===== src/rtl/mul_issue_scheduler.sv =====
// Round-robin issue of two multiply queues into one LATENCY-stage 32x32 multiplier.
// Optional MUL_SCHED_PERF_EN adds grant and stall counters.
module mul_issue_scheduler #(
  parameter int LATENCY = 3,
  parameter int TAG_W   = 7
) (
  input  logic               clk,
  input  logic               rst,
  input  logic [1:0]         req_valid,
  input  logic [3:0]         req_op,
  input  logic [63:0]        req_src1,
  input  logic [63:0]        req_src2,
  input  logic [2*TAG_W-1:0] req_tag,
  output logic [1:0]         req_pop,
  output logic               wb_valid,
  input  logic               wb_ready,
  output logic [31:0]        wb_value,
  output logic [TAG_W-1:0]   wb_tag,
  output logic               wb_src,
  input  logic               flush,
  output logic               busy
`ifdef MUL_SCHED_PERF_EN
  ,
  output logic [31:0]        perf_grant0,
  output logic [31:0]        perf_grant1,
  output logic [31:0]        perf_stall
`endif
);

  localparam logic [1:0] OP_MUL   = 2'd0;
  localparam logic [1:0] OP_MULHU = 2'd3;

  logic               r_rr;
  logic [LATENCY-1:0] r_valid;
  logic [LATENCY-1:0] r_src;
  logic [TAG_W-1:0]   r_tag  [LATENCY];
  logic [1:0]         r_op   [LATENCY];
  logic [63:0]        r_prod [LATENCY];

  logic               w_advance;
  logic               w_grant_ok;
  logic [1:0]         w_gnt;
  logic               w_any;
  logic               w_sel;
  logic [1:0]         w_op;
  logic [31:0]        w_a_raw;
  logic [31:0]        w_b_raw;
  logic [TAG_W-1:0]   w_tag;
  logic               w_a_signed;
  logic               w_b_signed;
  logic [63:0]        w_a;
  logic [63:0]        w_b;
  logic [63:0]        w_prod;

  // Global stall: nothing moves while the last stage holds an unaccepted result.
  assign w_advance  = !r_valid[LATENCY-1] || wb_ready;
  assign w_grant_ok = rst && w_advance && !flush;

  assign w_gnt[0] = w_grant_ok && req_valid[0] && (!req_valid[1] || !r_rr);
  assign w_gnt[1] = w_grant_ok && req_valid[1] && (!req_valid[0] ||  r_rr);
  assign w_any    = |w_gnt;
  assign w_sel    = w_gnt[1];
  assign req_pop  = w_gnt;

  assign w_op    = w_sel ? req_op[3:2]        : req_op[1:0];
  assign w_a_raw = w_sel ? req_src1[63:32]    : req_src1[31:0];
  assign w_b_raw = w_sel ? req_src2[63:32]    : req_src2[31:0];
  assign w_tag   = w_sel ? req_tag[2*TAG_W-1:TAG_W] : req_tag[TAG_W-1:0];

  // mul/mulh: both signed; mulhsu: src1 signed only; mulhu: both unsigned.
  assign w_a_signed = (w_op != OP_MULHU);
  assign w_b_signed = !w_op[1];
  assign w_a = {{32{w_a_signed & w_a_raw[31]}}, w_a_raw};
  assign w_b = {{32{w_b_signed & w_b_raw[31]}}, w_b_raw};
  // Extended operands make the low 64 bits of the product exact for every op.
  assign w_prod = w_a * w_b;

  always_ff @(posedge clk or negedge rst) begin
    if (!rst) begin
      r_rr <= 1'b0;
    end else if (w_any) begin
      r_rr <= ~w_sel;
    end
  end

  always_ff @(posedge clk or negedge rst) begin
    if (!rst) begin
      r_valid <= '0;
      r_src   <= '0;
      for (int i = 0; i < LATENCY; i++) begin
        r_tag[i]  <= '0;
        r_op[i]   <= '0;
        r_prod[i] <= '0;
      end
    end else if (flush) begin
      r_valid <= '0;
    end else if (w_advance) begin
      r_valid[0] <= w_any;
      r_src[0]   <= w_sel;
      r_tag[0]   <= w_tag;
      r_op[0]    <= w_op;
      r_prod[0]  <= w_prod;
      for (int i = 1; i < LATENCY; i++) begin
        r_valid[i] <= r_valid[i-1];
        r_src[i]   <= r_src[i-1];
        r_tag[i]   <= r_tag[i-1];
        r_op[i]    <= r_op[i-1];
        r_prod[i]  <= r_prod[i-1];
      end
    end
  end

  assign wb_valid = r_valid[LATENCY-1] && !flush;
  assign wb_value = (r_op[LATENCY-1] == OP_MUL) ? r_prod[LATENCY-1][31:0]
                                                : r_prod[LATENCY-1][63:32];
  assign wb_tag   = r_tag[LATENCY-1];
  assign wb_src   = r_src[LATENCY-1];
  assign busy     = |r_valid;

`ifdef MUL_SCHED_PERF_EN
  logic [31:0] r_perf_grant0;
  logic [31:0] r_perf_grant1;
  logic [31:0] r_perf_stall;

  always_ff @(posedge clk or negedge rst) begin
    if (!rst) begin
      r_perf_grant0 <= '0;
      r_perf_grant1 <= '0;
      r_perf_stall  <= '0;
    end else begin
      if (w_gnt[0]) r_perf_grant0 <= r_perf_grant0 + 32'd1;
      if (w_gnt[1]) r_perf_grant1 <= r_perf_grant1 + 32'd1;
      if (!w_advance && r_valid[LATENCY-1]) r_perf_stall <= r_perf_stall + 32'd1;
    end
  end

  assign perf_grant0 = r_perf_grant0;
  assign perf_grant1 = r_perf_grant1;
  assign perf_stall  = r_perf_stall;
`endif

endmodule

===== config.mk =====
export PLATFORM = ihp-sg13g2
export DESIGN_NAME = mul_issue_scheduler
export DESIGN_NICKNAME = d
export VERILOG_FILES = /design/src/rtl/mul_issue_scheduler.sv
export SDC_FILE = /design/constraint.sdc
export NUM_CORES = 2
export LEC_CHECK = 0
export BUFFER_PORTS_ARGS = -buffer_cell sg13g2_buf_2
export CAP_MARGIN = 20
export CORE_ASPECT_RATIO = 0.6
export CORE_MARGIN = 18
export CORE_UTILIZATION = 40
export CTS_BUF_LIST = sg13g2_buf_16
export DETAILED_ROUTE_END_ITERATION = 16
export REMOVE_ABC_BUFFERS = 1
export SYNTH_ARGS = -nofsm -noshare
export SYNTH_HDL_FRONTEND = slang
export SYNTH_SLANG_ARGS = --single-unit
export TNS_END_PERCENT = 30

===== constraint.sdc =====
create_clock -name clk -period 15.14 [get_ports clk]
set_clock_uncertainty 0.15 [all_clocks]
set_input_delay 3.028 -clock clk [delete_from_list [all_inputs] [get_ports clk]]
set_output_delay 3.028 -clock clk [all_outputs]
set_load 0.005 [all_outputs]

==> key figures <==
Synthesis
  – Sequential-to-total area share from yosys stat: 0.0715
  – Netlist Area Pre-Place: between 150000 and 200000 sq um
  – Post-synth top area cell: xnor2_1
  – Ys flop type: dfrbpq_1
  – Commonest cells post-synth: nand2_1 (2497), xnor2_1 (2025), o21ai_1 (1140)
  – FF+latch count, synth: 226
  – Syn Inst Count: roughly 14000
  – Syn. warnings: 1
  – Synth top area share: 0.190
  – Top-count cell post-synth: nand2_1
  – Mean Syn Cell Area: 11.4 sq um
  – Synth top area cells: xnor2_1 (19%), nand2_1 (12%), mux2_1 (9.7%)
  – Netlist cell types: 39

Worst setup path
  – R2r setup slk: 5.63 ns
  – Startpoint Class: input port
  – CP arrival: roughly 12 ns
  – CP Buf/Inv Count: 11
  – Max incr delay on CP: 0.59 ns
  – Crit Path Category: in -> reg
  – CP endpoint kind: register
  – Crit-path max FO: 8
  – Worst path slowest cell: a221oi_1
  – CP required: 15.13 ns
  – Crit-path leading delay family: buffers and inverters
  – Critical Path Most Common Cell: buf_1

Clock tree
  – Max clock buf depth: 3
  – Clock Latency Late Sink: 0.26 ns
  – H-tree depth: 3
  – Post-CTS Setup Bufs: 0
  – Num CTS Buffers: 38
  – Root buffer selected by CTS: buf_16
  – TritonCTS clock tree: done
  – Hold buffer count at cts: 0
  – Clock transition at path regs: 0.02 ns
  – CTS Sinks: 226
  – PostCTS Resize Cnt: 0

Outcome
  – Violated checks: fanout limit
  – Run status: finished with violations

Global routing
  – Vias in the first global route: 87274
  – Initial antenna violation count: 7
  – Largest net degree at the start of global routing: 9
  – Global-route wire length before repair: between 600 and 700 mm
  – Global Route Usage Sum: 0.131
  – Total gr overflow: 0

Timing
  – RSZ-0062 raised after global routing: no
  – Final Hold Fails: 0
  – Max-fanout violation count: 1
  – Fmax: a little over 0.08 GHz
  – Final Critical Period: 12.10 ns
  – Final Max Slew Viols: 0
  – Final period utilization: 0.799
  – Setup violators final: 0
  – Slew margin rel.: 0.589
  – Worst Max-Slew Pin Slew: 1.03 ns

Die
  – Core area: between 300000 and 400000 sq um
  – TAP cells: 0
  – Die W: 839 microns
  – Row count: 127
  – Top Ports: 196
  – Chip height: 518 microns
  – Starting density of the core: 0.402
  – Die area: about 430000 sq um

Routing
  – Vias: ~90000
  – Number of remaining DRC errors: 0
  – Detail Route Antenna Nets: 0
  – Vias per Instance: 6.77
  – Total wire length: 462 mm
  – Initial drt markers: approximately 6300
  – DR pass1 iterations: 5
  – Drt wl/cell: about 35 microns

Job
  – MaxCap Viol Count: 0

Finish
  – NumNets Final: 13425
  – Share of cells above drive strength 1: 0.0209
  – Finished Layout Cells: 13290
  – Synth-to-layout area growth: -4.30%

Hold path
  – Hold Crit Class: reg -> reg

Place
  – IO Port Bufs: slightly below 200
  – Placed insts: 13233
  – RePlAce Congestion: 0.610
  – DPL Wire Length: about 400 mm
## worst min-delay path, delay by kind of cell, from the launching register on
kind / cells / cell delay (ns)
simple gates: 1 / 0.04
flops: 1 / 0.17
compound gates: 1 / 0.04
## path summary, 6_finish.rpt
path	startpoint	to	depth (start not counted)
min in group asynchronous	rst	r_rr	1
setup reg to reg	r_valid[2]	r_prod[190]	45
hold / removal	r_prod[184]	r_prod[184]	2
setup / recovery	wb_ready	r_prod[190]	46
hold reg to reg	r_prod[184]	r_prod[184]	2
max in group asynchronous	rst	r_prod[125]	7
## layer usage
metal	routed length, microns	up-vias	GRT usage
Metal1	-	43947	-
Metal2	166000	41690	0.225
Metal3	252000	3744	0.267
Metal4	24900	598	0.00662
Metal5	18900	-	0.0173
## through the flow
stage / utilization / cell area [sq um] / worst slack [ns] / setup TNS (ns) / hold WS, ns
6_report: 0.385 / 148000 / 3.04 / 0 / 0.130
5_1_grt: 0.384 / 148000 / 2.68 / 0 / 0.142
4_1_cts: 0.384 / 148000 / 3.30 / 0 / 0.133
3_5_place_dp: 0.379 / 146000 / 3.01 / 0 / 0.127
3_3_place_gp: 0.379 / 146000 / 3.27 / 0 / 0.123
2_1_floorplan: - / 136000 / -8.85 / -458.60 / 0.112
## cells by family after synthesis
| kind of cell | share of synthesized area |
|---|---|
| DFF | 0.0715 |
| muxes | 0.0975 |
| xor gates and xnor gates | 0.253 |
| buffers and inverters | 0.130 |
| and+or+nand+nor | 0.281 |
| AOI/OAI and AO/OA | 0.166 |
## final cells by class
cell class,count,area [sq um]
antenna,15,81.6
timing repair buffer,1331,10000
multi-input combinational,11400,124000
fill,25585,237000
clock buffer,42,1910
inverter,276,1510
sequential,226,11100
## flip-flops by register name, indices dropped and copies added (netlist names)
| name | flops |
|---|---|
| r_src | 3 |
| r_prod | 192 |
| r_tag | 14 |
| wb_tag | 7 |
| r_op | 6 |
| r_rr | 1 |
| r_valid | 3 |
## cells in the final DEF, fill, tap and decap left out, types with 22 or more instances in the layout
cell / netlist / final
nor3_1: 136 / 136
buf_2: 367 / 196
and2_1: 404 / 404
nand4_1: 287 / 287
or2_1: 297 / 297
nand2b_1: 189 / 189
a21o_1: 274 / 274
buf_16: 26 / 42
and4_1: 37 / 37
buf_1: 797 / 1135
or3_1: 48 / 48
or4_1: 22 / 22
a21oi_1: 686 / 686
dfrbpq_1: 226 / 226
mux2_1: 831 / 831
a22oi_1: 349 / 349
nand3_1: 288 / 288
o21ai_1: 1140 / 1140
nor2_1: 791 / 791
a221oi_1: 109 / 109
xnor2_1: 2025 / 2025
nand2_1: 2497 / 2497
and3_1: 58 / 58
nand3b_1: 43 / 43
nor2b_1: 140 / 140
nor4_1: 35 / 35
inv_1: 275 / 275
a21oi_2: 22 / 22
xor2_1: 676 / 676
Power is left out: the tool's default activity adds up to more than one toggle a clock period on the data nets, which glitch-free logic cannot reach.
